<file path="config.mk">
export PLATFORM = ihp-sg13g2
export DESIGN_NAME = shot_capture
export DESIGN_NICKNAME = d
export VERILOG_FILES = /design/src/rtl/shot_capture.sv
export SDC_FILE = /design/constraint.sdc
export NUM_CORES = 1
export LEC_CHECK = 0
export ABC_AREA = 1
export BUFFER_PORTS_ARGS = -buffer_cell sg13g2_buf_2
export CAP_MARGIN = 20
export CORE_MARGIN = 22
export CORE_UTILIZATION = 54
export CTS_CLUSTER_DIAMETER = 100
export CTS_CLUSTER_SIZE = 6
export DETAILED_ROUTE_END_ITERATION = 10
export PLACE_DENSITY = 0.79
export RECOVER_POWER = 25
export SETUP_SLACK_MARGIN = 0.15
export SYNTH_ARGS = -nofsm -noshare
export SYNTH_HDL_FRONTEND = slang
export SYNTH_SLANG_ARGS = --single-unit
</file>
<file path="constraint.sdc">
create_clock -name clk -period 6.8 [get_ports clk]
set_clock_uncertainty 0.15 [all_clocks]
set_input_delay 0.34 -clock clk [delete_from_list [all_inputs] [get_ports clk]]
set_output_delay 0.34 -clock clk [all_outputs]
set_load 0.005 [all_outputs]
</file>
<file path="src/rtl/shot_capture.sv">
// shot_capture: debounces the fire button, latches the tracker spot on the next
// valid frame (or reports a miss on timeout), pulses trigger for the scoring
// stage, enforces a cooldown and tracks shots per round.
module shot_capture #(
  parameter int unsigned DEBOUNCE_CYCLES = 650_000,
  parameter int unsigned COOLDOWN_CYCLES = 32_500_000,
  parameter int unsigned SPOT_TIMEOUT    = 2_200_000,
  parameter int unsigned SHOTS_PER_ROUND = 10,
  parameter logic [10:0] MISS_X          = 11'd0,
  parameter logic [9:0]  MISS_Y          = 10'd0
) (
  input  logic        clk,
  input  logic        reset,
  input  logic        fire_btn,
  input  logic        new_round,
  input  logic        spot_valid,
  input  logic [10:0] spot_x,
  input  logic [9:0]  spot_y,
  output logic [10:0] hit_x,
  output logic [9:0]  hit_y,
  output logic        trigger,
  output logic        miss,
  output logic        clear,
  output logic [3:0]  shots_left,
  output logic        round_over,
  output logic        busy
);

  localparam int unsigned DB_W = $clog2(DEBOUNCE_CYCLES + 1);
  localparam int unsigned CD_W = $clog2(COOLDOWN_CYCLES + 1);
  localparam int unsigned TO_W = $clog2(SPOT_TIMEOUT + 1);

  localparam logic [DB_W-1:0] DB_LAST    = DB_W'(DEBOUNCE_CYCLES - 1);
  localparam logic [CD_W-1:0] CD_LAST    = CD_W'(COOLDOWN_CYCLES - 1);
  localparam logic [TO_W-1:0] TO_LAST    = TO_W'(SPOT_TIMEOUT - 1);
  localparam logic [3:0]      SHOTS_INIT = 4'(SHOTS_PER_ROUND);

  typedef enum logic [2:0] {
    READY    = 3'd0,
    ARMED    = 3'd1,
    FIRE     = 3'd2,
    COOLDOWN = 3'd3,
    DONE     = 3'd4
  } state_t;

  state_t            state;
  logic              btn_meta;
  logic              btn_sync;
  logic              btn_db;
  logic              btn_db_q;
  logic [DB_W-1:0]   db_cnt;
  logic [CD_W-1:0]   cd_cnt;
  logic [TO_W-1:0]   to_cnt;
  logic              press;

  // Two-flop synchroniser for the asynchronous pushbutton.
  always_ff @(posedge clk or posedge reset) begin
    if (reset) begin
      btn_meta <= 1'b0;
      btn_sync <= 1'b0;
    end else begin
      btn_meta <= fire_btn;
      btn_sync <= btn_meta;
    end
  end

  // Debounced level follows the synchronised button only after a full run of equal samples.
  always_ff @(posedge clk or posedge reset) begin
    if (reset) begin
      db_cnt   <= '0;
      btn_db   <= 1'b0;
      btn_db_q <= 1'b0;
    end else begin
      btn_db_q <= btn_db;
      if (btn_sync == btn_db) begin
        db_cnt <= '0;
      end else if (db_cnt == DB_LAST) begin
        db_cnt <= '0;
        btn_db <= btn_sync;
      end else begin
        db_cnt <= db_cnt + DB_W'(1);
      end
    end
  end

  assign press = btn_db & ~btn_db_q;

  // Shot sequencer; new_round overrides every state, including the FIRE cycle.
  always_ff @(posedge clk or posedge reset) begin
    if (reset) begin
      state      <= READY;
      hit_x      <= '0;
      hit_y      <= '0;
      trigger    <= 1'b0;
      miss       <= 1'b0;
      clear      <= 1'b0;
      shots_left <= SHOTS_INIT;
      round_over <= 1'b0;
      busy       <= 1'b0;
      cd_cnt     <= '0;
      to_cnt     <= '0;
    end else begin
      trigger <= 1'b0;
      clear   <= 1'b0;
      if (new_round) begin
        state      <= READY;
        clear      <= 1'b1;
        shots_left <= SHOTS_INIT;
        miss       <= 1'b0;
        round_over <= 1'b0;
        busy       <= 1'b0;
        cd_cnt     <= '0;
        to_cnt     <= '0;
      end else begin
        case (state)
          READY: begin
            if (press && shots_left != 4'd0) begin
              state  <= ARMED;
              to_cnt <= '0;
              busy   <= 1'b1;
            end
          end
          ARMED: begin
            if (spot_valid) begin
              hit_x <= spot_x;
              hit_y <= spot_y;
              miss  <= 1'b0;
              state <= FIRE;
            end else if (to_cnt == TO_LAST) begin
              hit_x <= MISS_X;
              hit_y <= MISS_Y;
              miss  <= 1'b1;
              state <= FIRE;
            end else begin
              to_cnt <= to_cnt + TO_W'(1);
            end
          end
          FIRE: begin
            trigger <= 1'b1;
            if (shots_left != 4'd0) begin
              shots_left <= shots_left - 4'd1;
            end
            cd_cnt <= '0;
            state  <= COOLDOWN;
          end
          COOLDOWN: begin
            if (cd_cnt == CD_LAST) begin
              if (shots_left == 4'd0) begin
                state      <= DONE;
                round_over <= 1'b1;
              end else begin
                state <= READY;
                busy  <= 1'b0;
              end
            end else begin
              cd_cnt <= cd_cnt + CD_W'(1);
            end
          end
          DONE: begin
            round_over <= 1'b1;
          end
          default: begin
            state <= READY;
            busy  <= 1'b0;
          end
        endcase
      end
    end
  end

endmodule

</file>
# ---- Word level (Yosys, flattened, before mapping)
# Cells that the tools add are included.
dict set report op_classes {
  n_addsub 4
  bitwise_logic 4
  n_reduce_logical 22
  muxes 40
  eq_ne 18
}
# cell count
set ops {}
lappend ops {{$mux W22} 4}
lappend ops {{$mux W25} 2}
lappend ops {{$pmux W25 S2} 1}
lappend ops {{$pmux W22 S2} 1}
lappend ops {{$mux W20} 2}
lappend ops {{$add A25 B1 Y25 const B} 1}
lappend ops {{$eq A25 B25 Y1 const B} 1}
lappend ops {{$add A22 B1 Y22 const B} 1}
lappend ops {{$eq A22 B22 Y1 const B} 1}
lappend ops {{$mux W11} 2}
lappend ops {{$ne A3 B3 Y1 const B} 7}
lappend ops {{$add A20 B1 Y20 const B} 1}
lappend ops {{$eq A20 B20 Y1 const B} 1}
lappend ops {{$mux W10} 2}
lappend ops {{$mux W3} 6}
lappend ops {{$pmux W3 S5} 1}
lappend ops {{$mux W1} 14}
lappend ops {{$mux W4} 3}
lappend ops {{$reduce_and A4 Y1} 3}
lappend ops {{$reduce_bool A3 Y1} 4}
lappend ops {{$reduce_and A2 Y1} 4}
lappend ops {{$reduce_bool A2 Y1} 4}
lappend ops {{$eq A3 B2 Y1 const B} 2}
lappend ops {{$reduce_and A3 Y1} 2}
lappend ops {{16 further kinds} 18}
dict set report word_totals {
  word_cells 104
  register_bits 104
  output_inout_bits 30
  inputBits 26
}

# ---- Logic depth before layout (Yosys ltp)
# Gate-level depths: netlist (run 1).
dict set report logic_depth {
  word_depth 6
  mapped_depth 15
}

# ---- Worst setup path after synthesis (run 1)
# Ideal clock, no wire load.
dict set report synth_timing {
  path_kind {input-to-reg}
  startpoint {in new_round}
  endpoint {reg to_cnt[19]}
  t_arrival_ps 1466
  stages 13
  setup_slack_ps 5054
  n_path_buf 2
  required_ps 6520
  path_cell_list {buf_2 inv_2 nand3_1 nor2_1 a22oi_1 nand2_1 inv_1 and2_1 buf_2 nand2_1 nor2b_1 a21oi_1 nor3_1}
}
dict set report synth_between {
  elab_chain_len 2
  elab_cells_between_ends 6
  cone_classes {3 x eq/ne; 1 x mux; 2 x reduce/logical}
}
# item line_no
set synth_lines {}
lappend synth_lines {{from (decl)} 15} ;# input logic new_round,
lappend synth_lines {{$ne A3 B3 Y1 (no source line) / $reduce_bool A3 Y1 (equally long branches)} n/a}
lappend synth_lines {{$reduce_and A4 Y1 (no source line)} n/a}
lappend synth_lines {{to (signal assigned)} 135} ;# to_cnt <= to_cnt + TO_W'(1);
lappend synth_lines {{to (decl)} 53} ;# logic [TO_W-1:0] to_cnt;
# Several ways; a longest one is shown, not always the timed one.
# A chain may end at the register's enable or synchronous reset.

# ---- Final worst setup path (run 1)
dict set report layout_timing {
  startpoint {reg cd_cnt[0]}
  endpoint {reg cd_cnt[23]}
}
dict set report layout_between {
  elab_chain_len 4
  elab_cells_between_ends 7
  cone_classes {1 x add/sub; 2 x eq/ne; 3 x mux; 1 x reduce/logical}
}
# item line_no
set layout_lines {}
lappend layout_lines {{from (decl)} 52} ;# logic [CD_W-1:0] cd_cnt;
lappend layout_lines {{from (signal assigned)} 156} ;# cd_cnt <= cd_cnt + CD_W'(1);
lappend layout_lines {{$add A25 B1 Y25} 156}
lappend layout_lines {{$mux W25} 147} ;# if (cd_cnt == CD_LAST) begin
lappend layout_lines {{$pmux W25 S2} 115} ;# case (state)
lappend layout_lines {{$mux W25} 105} ;# if (new_round) begin
# Several ways; a longest one is shown, not always the timed one. The select of a mux whose other input is x is not followed.

==> results of run 1 <==
[state kept, by name, indices dropped and copies added (netlist names)]
register	cells
miss	1
db_cnt	20
btn_meta	1
busy	1
state	3
hit_x	11
clear	1
btn_db	1
cd_cnt	25
hit_y	10
btn_db_q	1
round_over	1
to_cnt	22
btn_sync	1
shots_left	4
trigger	1
[per-layer routing]
layer	part of all wire	routed length, um
Metal3	0.35	5480
Metal5	0.0012	19
Metal4	0.032	499
Metal2	0.61	9470
[cell families (layout without fill, tap and decap cells)]
group,Yosys count,after routing,synth area share
xor gates and xnor gates,2,2,0.00324
buffers and inverters,107,209,0.0687
DFF,104,104,0.569
muxes,2,2,0.00406
and+or+nand+nor,286,286,0.275
AOI/OAI and AO/OA,77,77,0.0795
[path summary, 6_finish.rpt]
check                                         endpoint  slack, ns  depth (start not counted)
max in group asynchronous       to_cnt[12]$_DFFE_PP0P_       5.53                          5
min in group asynchronous         hit_y[8]$_DFFE_PP0P_       0.19                          2
worst max register to register  cd_cnt[23]$_DFFE_PP0P_       4.67                         10
worst min register to register      btn_sync$_DFF_PP0_       0.05                          0
worst max-delay path            cd_cnt[23]$_DFFE_PP0P_       4.67                         10
worst min-delay path              hit_y[3]$_DFFE_PP0P_       0.02                          3
[cell type report]
type	instances	area, sq um	share of cell area
clock buffers	17	392	0.0389
clock inverters	8	43.5	0.00432
inverters	96	530	0.0526
multi-input cells	367	3240	0.322
flip-flops and latches	104	5090	0.506
repair buffers	88	773	0.0767
[power by group through the flow]
stage	registers (W)	clock network (W)	logic [W]
after floorplan	0.000977	0	0.000105
after global placement	0.000974	0	0.000198
after detailed placement	0.000978	0	0.000205
after CTS	0.000968	0.000334	0.000207
after global routing	0.000975	0.000356	0.000232
final	0.000968	0.000327	0.000207
[cells in the mapped netlist]
library cell / n
buf_2: 3
nor3_1: 47
a22oi_1: 5
nand2_1: 79
xor2_1: 1
inv_1: 92
or4_1: 1
nor3_2: 8
o21ai_1: 49
nand3_1: 31
nand3b_1: 1
a21oi_1: 22
dfrbpq_1: 104
mux2_1: 2
buf_1: 8
nand4_1: 12
xnor2_1: 1
nor2b_1: 12
nor2_1: 69
nor4_1: 6
and3_1: 1
nor2b_2: 5
and2_1: 5
a21o_1: 1
nand2_2: 8
nand2b_1: 1
inv_2: 4
[critical path, stage by stage, from the launching register on]
cell      delay, ns
dfrbpq_1       0.23
nand3_1        0.20
nor3_2         0.17
nand4_1        0.24
nor3_2         0.15
nand4_1        0.25
nor3_2         0.17
nand4_1        0.24
nand2_2        0.07
nand2_2        0.07
nor2b_2        0.09
[metrics by stage]
step / cells / hold slack (ns) / worst slack, ns / total power (W) / utilization
4_1_cts: 677 / 0.00902 / 4.72 / 0.00151 / 0.625
3_5_place_dp: 651 / 0.0391 / 4.73 / 0.00118 / 0.597
2_1_floorplan: 578 / 0.0336 / 4.31 / 0.00108 / -
5_1_grt: 680 / 0.00441 / 4.53 / 0.00156 / 0.628
6_report: 680 / 0.0249 / 4.67 / 0.00150 / 0.628
3_3_place_gp: 651 / 0.0344 / 4.89 / 0.00117 / 0.597
[repair_timing]
item	CTS	global route
hold endpoints to repair	1	3
hold buffers	1	3
resized for setup	0	0
==> results_dict.tcl, run 1 <==
set metrics [dict create \
    status "complete, but fails checks" \
    violations "fanout limit" \
    top_usage_layer "Metal2" \
    post_dp_cell_area_sq_um 9570 \
    slew_headroom 0.869 \
    yosysTopAreaCell "dfrbpq_1" \
    grt_max_degree 17 \
    synth_cell_type_count 27 \
    fin_nets 700 \
    seqPwrFrac 0.644 \
    initial_core_util 0.558 \
    antenna_found_initial 0 \
    drv_fanout 1 \
    grt_pass1_vias 4046 \
    ant_nets 0 \
    cts_tree "built" \
    fin_crit_ns 2.13 \
    die_w_um 173 \
    vdd_drop_max_mv 1.39 \
    fillers 800 \
    layout-drive-gt1-share 0.141 \
    clock_sinks 104 \
    grt_use_total 0.0736 \
    cts_max_path_buffers 2 \
    finalWirelength_um 15500 \
    crit_start "cd_cnt[0]$_DFFE_PP0P_" \
    gp_congestion 0.465 \
    use_metal4 0.00343 \
    maxCapViolCount 0 \
    endpoint_kind "register" \
    firstDrtPassIters 4 \
    drtIter0Drc 185 \
    synthesis.nets 604 \
    mostFrequentLayoutCells "dfrbpq_1, inv_1, nand2_1, nor2_1, buf_2" \
    cts_root_buf "buf_4" \
    grt_use_metal2 0.211 \
    yosysTopAreaCellShare 0.569 \
    p_leak_nw 425 \
    synth.top_cells.by_area "dfrbpq_1, nand2_1, inv_1" \
    drv_slew 0 \
    dieArea_sq_um 29800 \
    cts_setup_buffers 0 \
    combPwrFrac 0.138 \
    cp.required_ns 6.88 \
    clock_power_share 0.218 \
    routed-via-count 4068 \
    grt_pass1_wl_um 25100 \
    rsz0062_at_grt "false" \
    wl_per_cell_um 22.7 \
    dp_hpwl_um 12000 \
    die_h_um 173 \
    worstHoldStart "spot_y[3]" \
    synth-warning-count 1 \
    num_rows 33 \
    stdcell_area_sq_um 10100 \
    grt_overflow 0 \
    worstMarginPinSlew_ns 0.329 \
    r2r_start "cd_cnt[0]$_DFFE_PP0P_" \
    syn_area_per_cell_sq_um 15.5 \
    clkTransAtPathRegs_ns 0.04 \
    final_common_cell "dfrbpq_1" \
    cts-htree-levels 4 \
    path_class "register to register" \
    start_kind "register" \
    setup_viol 0 \
    hold_violations 0 \
    setup_tns_ns 0 \
    power_switching_w 0.000299 \
    diodes 0 \
    tapCellCount 0 \
    clock_latency_ns 0.34 \
    synth_seq_cells 104 \
    internal_power_w 0.00120 \
    post-route-drc-count 0 \
    fmax_mhz 469 \
    arrival_ns 2.21 \
    power_density_nw_per_um2 149 \
    cts_buffers 17 \
    p_sw_frac 0.199 \
    crit_fanout 5 \
    period_share 0.314 \
    ys_seq_area_frac 0.569 \
    netlist_area_sq_um 8950 \
    avgViaCountPerCell 5.98 \
    core_sq_um 16000 \
    port_buffers 55 \
    area_growth_pct 12.6 \
    use_metal3 0.0951 \
    ios 56 \
    hold_path.class "input pin to register" \
    netlist_instances 578 \
]
Note: power is estimated with default switching activity, not from simulation.
==> run 2: changes to the inputs <==
--- a/config.mk
+++ b/config.mk
@@ -5,15 +5,15 @@
 export SDC_FILE = /design/constraint.sdc
 export NUM_CORES = 1
 export LEC_CHECK = 0
-export ABC_AREA = 1
+export ABC_AREA = 0
 export BUFFER_PORTS_ARGS = -buffer_cell sg13g2_buf_2
 export CAP_MARGIN = 20
 export CORE_MARGIN = 22
-export CORE_UTILIZATION = 54
+export CORE_UTILIZATION = 53
 export CTS_CLUSTER_DIAMETER = 100
 export CTS_CLUSTER_SIZE = 6
 export DETAILED_ROUTE_END_ITERATION = 10
-export PLACE_DENSITY = 0.79
+export PLACE_DENSITY = 0.8
 export RECOVER_POWER = 25
 export SETUP_SLACK_MARGIN = 0.15
 export SYNTH_ARGS = -nofsm -noshare
==> constraint.sdc (replaced) <==
create_clock -name clk -period 1.8 [get_ports clk]
set_clock_uncertainty 0.15 [all_clocks]
set_input_delay 0.09 -clock clk [delete_from_list [all_inputs] [get_ports clk]]
set_output_delay 0.09 -clock clk [all_outputs]
set_load 0.005 [all_outputs]
==> results_dict.tcl, run 2 <==
set metrics [dict create \
    clock_latency_ns 0.34 \
    grt_use_total 0.0724 \
    slew_headroom 0.875 \
    post-route-drc-count 0 \
    hold_violations 0 \
    ys_seq_area_frac 0.549 \
    synth.top_cells.by_area "dfrbpq_1, xnor2_1, nor2_1" \
    regMostFlops "cd_cnt" \
    placed_cells 607 \
    grt_pass1_vias 4151 \
    routed-via-count 4258 \
    dp_hpwl_um 11700 \
    netlist_instances 536 \
    synth-warning-count 1 \
    num_rows 34 \
    synthesis.nets 562 \
    gp_congestion 0.536 \
    worstMarginPinSlew_ns 0.313 \
    netlist_area_sq_um 9280 \
    r2r_cells 7 \
    grt_pass1_wl_um 26400 \
    start_kind "register" \
    port_buffers 55 \
    cp.required_ns 1.86 \
    tapCellCount 0 \
    finalWirelength_um 16600 \
    report.power.total_w 0.00478 \
    cts_max_path_buffers 2 \
    setup_viol 0 \
    hold_path.class "register to register" \
    drv_fanout 1 \
    worstHoldStart "btn_meta$_DFF_PP0_" \
    power_density_nw_per_um2 441 \
    syn_area_per_cell_sq_um 17.3 \
    yosysTopAreaCell "dfrbpq_1" \
    yosysTopAreaCellShare 0.549 \
    synth_seq_cells 104 \
    initial_core_util 0.547 \
    p_leak_nw 451 \
    synth.most_common_cell "dfrbpq_1" \
    r2r-end "to_cnt[4]$_DFFE_PP0P_" \
    setup_tns_ns 0 \
    antenna_found_initial 0 \
    clock_sinks 104 \
    p_sw_frac 0.152 \
    hold_depth 0 \
    avgViaCountPerCell 6.28 \
    grt_overflow 0 \
    crit_fanout 8 \
    synthFlopType "dfrbpq_1" \
    combPwrFrac 0.054 \
    clkTransAtPathRegs_ns 0.04 \
    clock_power_share 0.258 \
    place_ws_ns 0.0788 \
    fmax_mhz 618 \
    whs_endpoint "btn_sync$_DFF_PP0_" \
    drv_slew 0 \
    firstDrtPassIters 4 \
    dieArea_sq_um 31100 \
    cts-htree-levels 4 \
    netlist_top_cells_count "dfrbpq_1, nor2_1, inv_1" \
    vdd_drop_max_mv 4.17 \
    maxCapViolCount 0 \
    path_class "register to register" \
    cts_buffers 17 \
    grt_max_degree 17 \
    stdcell_area_sq_um 10800 \
    power_switching_w 0.000725 \
    die_w_um 176 \
    seqPwrFrac 0.688 \
    reg2reg_setup_slack_ns 0.18 \
    core_sq_um 17000 \
    status "complete, but fails checks" \
    rsz0062_at_grt "false" \
    reg_top3 "cd_cnt (25), to_cnt (22), db_cnt (20)" \
    wl_per_cell_um 24.4 \
    final_common_cell "dfrbpq_1" \
    area_growth_pct 16.7 \
    endpoint_kind "register" \
    cts_root_buf "buf_4" \
    ios 56 \
    internal_power_w 0.00405 \
    fin_crit_ns 1.62 \
    diodes 0 \
    post_dp_cell_area_sq_um 9820 \
    ant_nets 0 \
    arrival_ns 1.68 \
    synth_cell_type_count 33 \
    layout-drive-gt1-share 0.0944 \
    violations "fanout limit" \
    fin_nets 698 \
    largest_reg_flops 25 \
    cts_tree "built" \
    setup_slack_ns 0.183 \
    period_share 0.899 \
    stdcell_count 678 \
    mostFrequentLayoutCells "dfrbpq_1, buf_1, nor2_1, inv_1, xnor2_1" \
    drtIter0Drc 217 \
    r2r_start "state[0]$_DFFE_PP0P_" \
    die_h_um 176 \
]
-- run 2: cell types whose count changed after synthesis, moves of 10 or more --
cell	previous run	this run
a22oi_1	5	21
buf_1	8	20
inv_1	92	50
nand2_1	79	27
nand3_1	31	18
nor2_1	69	79
nor2b_1	12	2
nor3_1	47	28
nor4_1	6	17
o21ai_1	49	10
xnor2_1	1	48
-- run 2: worst max path at each step --
stage / start / to / slack [ns] / depth (start not counted)
finish: state[0]$_DFFE_PP0P_ / to_cnt[4]$_DFFE_PP0P_ / 0.18 / 7
global route: state[0]$_DFFE_PP0P_ / to_cnt[2]$_DFFE_PP0P_ / 0.10 / 7
CTS: to_cnt[0]$_DFFE_PP0P_ / hit_x[6]$_DFFE_PP0P_ / 0.17 / 8
detailed placement: cd_cnt[16]$_DFFE_PP0P_ / cd_cnt[18]$_DFFE_PP0P_ / 0.08 / 6
global placement: cd_cnt[17]$_DFFE_PP0P_ / state[2]$_DFFE_PP0P_ / 0.17 / 6
floorplan: cd_cnt[16]$_DFFE_PP0P_ / cd_cnt[17]$_DFFE_PP0P_ / 0.21 / 8
-- run 2: timing repair --
item	in CTS	in global routing
pin swaps	3	9
hold buffers	26	0
endpoints found under the hold margin	35	0
setup buffers	6	14
endpoints found under the setup margin	19	48
gates resized for setup	0	9
-- run 2: power groups by stage --
stage	Combinational [W]	Clock [W]	Sequential (W)
6_report	0.000258	0.00123	0.00328
5_1_grt	0.000282	0.00133	0.00329
4_1_cts	0.000271	0.00125	0.00328
3_5_place_dp	0.000235	0	0.00332
3_3_place_gp	0.000225	0	0.00331
2_1_floorplan	0.000106	0	0.00331
-- run 2: layer usage --
metal / up-vias / track usage / wire length [um]
Metal1: 2158 / - / -
Metal2: 1951 / 0.193 / 9000
Metal3: 145 / 0.105 / 6810
Metal4: 4 / 0.00219 / 724
Metal5: - / 0 / 20
-- run 2: worst max-delay path: stages (launching register included) --
cell and delay (ns):
dfrbpq_1 0.25, inv_1 0.11, or4_1 0.27, nor4_1 0.25, buf_1 0.21, nor3_1 0.08
xnor2_1 0.12, nor2_1 0.06
-- run 2: per-stage QoR --
stage / utilization / hold slack (ns)
after CTS: 0.633 / 0.0479
final: 0.638 / 0.0483
after global routing: 0.638 / 0.0313
after floorplan: - / -0.0278
after detailed placement: 0.579 / 0.0331
after global placement: 0.579 / 0.0339
-- run 2: cells by family after synthesis --
group	Yosys count	synth area share
AOI/OAI and AO/OA	53	0.0594
xor gates and xnor gates	57	0.0892
buffers and inverters	82	0.0624
DFF	104	0.549
muxes	4	0.00783
and+or+nand+nor	236	0.232
-- run 2: final cells by class --
| cell class | count | area, sq um |
|---|---|---|
| inverter | 50 | 272 |
| fill | 795 | 6140 |
| clock inverter | 8 | 43.5 |
| sequential | 104 | 5100 |
| multi-input combinational | 350 | 3630 |
| timing repair buffer | 149 | 1380 |
| clock buffer | 17 | 392 |
==> run 3: changes to the inputs <==
--- a/config.mk
+++ b/config.mk
@@ -9,11 +9,11 @@
 export BUFFER_PORTS_ARGS = -buffer_cell sg13g2_buf_2
 export CAP_MARGIN = 20
 export CORE_MARGIN = 22
-export CORE_UTILIZATION = 53
+export CORE_UTILIZATION = 30
 export CTS_CLUSTER_DIAMETER = 100
 export CTS_CLUSTER_SIZE = 6
 export DETAILED_ROUTE_END_ITERATION = 10
-export PLACE_DENSITY = 0.8
+export PLACE_DENSITY = 0.51
 export RECOVER_POWER = 25
 export SETUP_SLACK_MARGIN = 0.15
 export SYNTH_ARGS = -nofsm -noshare
==> results_dict.tcl, run 3 (same netlist as run 2, synthesis figures left out) <==
set metrics [dict create \
    routed-via-count 4019 \
    grt_use_total 0.0471 \
    avgViaCountPerCell 5.97 \
    slowest_delay_ns 0.35 \
    ant_nets 0 \
    area_growth_pct 20.2 \
    clock_latency_ns 0.30 \
    arrival_ns 1.60 \
    post-route-drc-count 0 \
    mostFrequentLayoutCells "dfrbpq_1, buf_1, nor2_1, inv_1, xnor2_1" \
    crit_chain "dlygate4sd3_1, buf_1, buf_1, inv_1, and2_1, buf_1, nor4_1, nand2_1, a221oi_1" \
    tapCellCount 0 \
    start_kind "input pin" \
    cp.required_ns 1.81 \
    core_sq_um 30500 \
    fillers 1943 \
    worstMarginPinSlew_ns 0.394 \
    clock_sinks 104 \
    maxCapViolCount 0 \
    setup_tns_ns 0 \
    cp_top_family "buffers and inverters" \
    fin_nets 693 \
    ios 56 \
    grt_overflow 0 \
    wl_per_cell_um 24.3 \
    crit_fanout 8 \
    drv_slew 0 \
    fmax_mhz 626 \
    cts_max_path_buffers 2 \
    firstDrtPassIters 4 \
    path_class "input pin to register" \
    drtIter0Drc 151 \
    reg_top3 "cd_cnt (25), to_cnt (22), db_cnt (20)" \
    p_leak_nw 1260 \
    vdd_drop_max_mv 6.97 \
    drv_fanout 1 \
    regMostFlops "cd_cnt" \
    fin_crit_ns 1.60 \
    grt_pass1_wl_um 26400 \
    cts_root_buf "buf_8" \
    violations "fanout limit" \
    clkTransAtPathRegs_ns 0.03 \
    endpoint_kind "register" \
    crit_buf_inv 5 \
    gp_congestion 0.527 \
    cts_buffers 17 \
    rsz0062_at_grt "true" \
    stdcell_count 673 \
    layout-drive-gt1-share 0.0921 \
    placed_cells 611 \
    final_common_cell "dfrbpq_1" \
    setup_slack_ns 0.203 \
    port_buffers 55 \
    post_dp_cell_area_sq_um 9870 \
    period_share 0.887 \
    power_density_nw_per_um2 499 \
    hold_violations 0 \
    cts-htree-levels 4 \
    holdWs_ns 0.0532 \
    cp_common_cell "buf_1" \
    initial_core_util 0.304 \
    die_w_um 220 \
    diodes 0 \
    dieArea_sq_um 48300 \
    num_rows 46 \
    grt_max_degree 17 \
    grt_pass1_vias 4157 \
    hold_path.class "register to register" \
    finalWirelength_um 16400 \
    critPathSlowestCell "dlygate4sd3_1" \
    dp_hpwl_um 12200 \
    largest_reg_flops 25 \
    die_h_um 220 \
    place_ws_ns 0.145 \
    slew_headroom 0.843 \
    antenna_found_initial 0 \
    status "complete, but fails checks" \
    stdcell_area_sq_um 11100 \
    setup_viol 0 \
    cts_tree "built" \
]
run 3: cell count changes in the layout (fill, tap and decap cells not counted), sizes merged:
| cell | change |
|---|---|
| buf | -4 |
| dlygate4sd3 | -1 |
run 3: where the power goes:
| group | internal, W | switching [W] |
|---|---|---|
| Combinational | 0.000119 | 0.000133 |
| Sequential | 0.00325 | 0.0000333 |
| Clock | 0.00134 | 0.000678 |
run 3: routing by layer:
layer,GRT usage,up-vias,routed length (um)
Metal5,0,-,3
Metal4,0.000460,2,154
Metal3,0.0774,55,7370
Metal2,0.114,1808,8860
Metal1,-,2154,-
run 3: layout make-up:
| class | instances | area (sq um) | area share |
|---|---|---|---|
| clock buffers | 17 | 749 | 0.0672 |
| clock inverters | 8 | 43.5 | 0.00391 |
| inverters | 50 | 272 | 0.0244 |
| multi-input cells | 350 | 3620 | 0.325 |
| flip-flops and latches | 104 | 5090 | 0.457 |
| repair buffers | 144 | 1370 | 0.123 |
run 3: path summary, 6_finish.rpt:
path	from	end	slack [ns]	cells after the start
min in group asynchronous	reset	to_cnt[3]$_DFFE_PP0P_	0.34	3
max in group asynchronous	reset	db_cnt[4]$_DFF_PP0_	0.62	5
min reg2reg	btn_meta$_DFF_PP0_	btn_sync$_DFF_PP0_	0.05	0
max reg2reg	cd_cnt[17]$_DFFE_PP0P_	cd_cnt[16]$_DFFE_PP0P_	0.23	8
min	btn_meta$_DFF_PP0_	btn_sync$_DFF_PP0_	0.05	0
max	new_round	cd_cnt[15]$_DFFE_PP0P_	0.20	9
run 3: timing repair:
| item | CTS | global route |
|---|---|---|
| hold endpoints to repair | 32 | 0 |
| setup buffers | 2 | 10 |
| hold buffers | 25 | 0 |
| endpoints found under the setup margin | 4 | 41 |
| gates cloned | 0 | 0 |
| pin swaps | 2 | 8 |
| resized for setup | 0 | 6 |
run 3: stage by stage:
stage	total power, W	utilization
finish	0.00556	0.365
floorplan	0.00342	-
global route	0.00573	0.365
detailed placement	0.00355	0.323
CTS	0.00563	0.364
global placement	0.00355	0.323
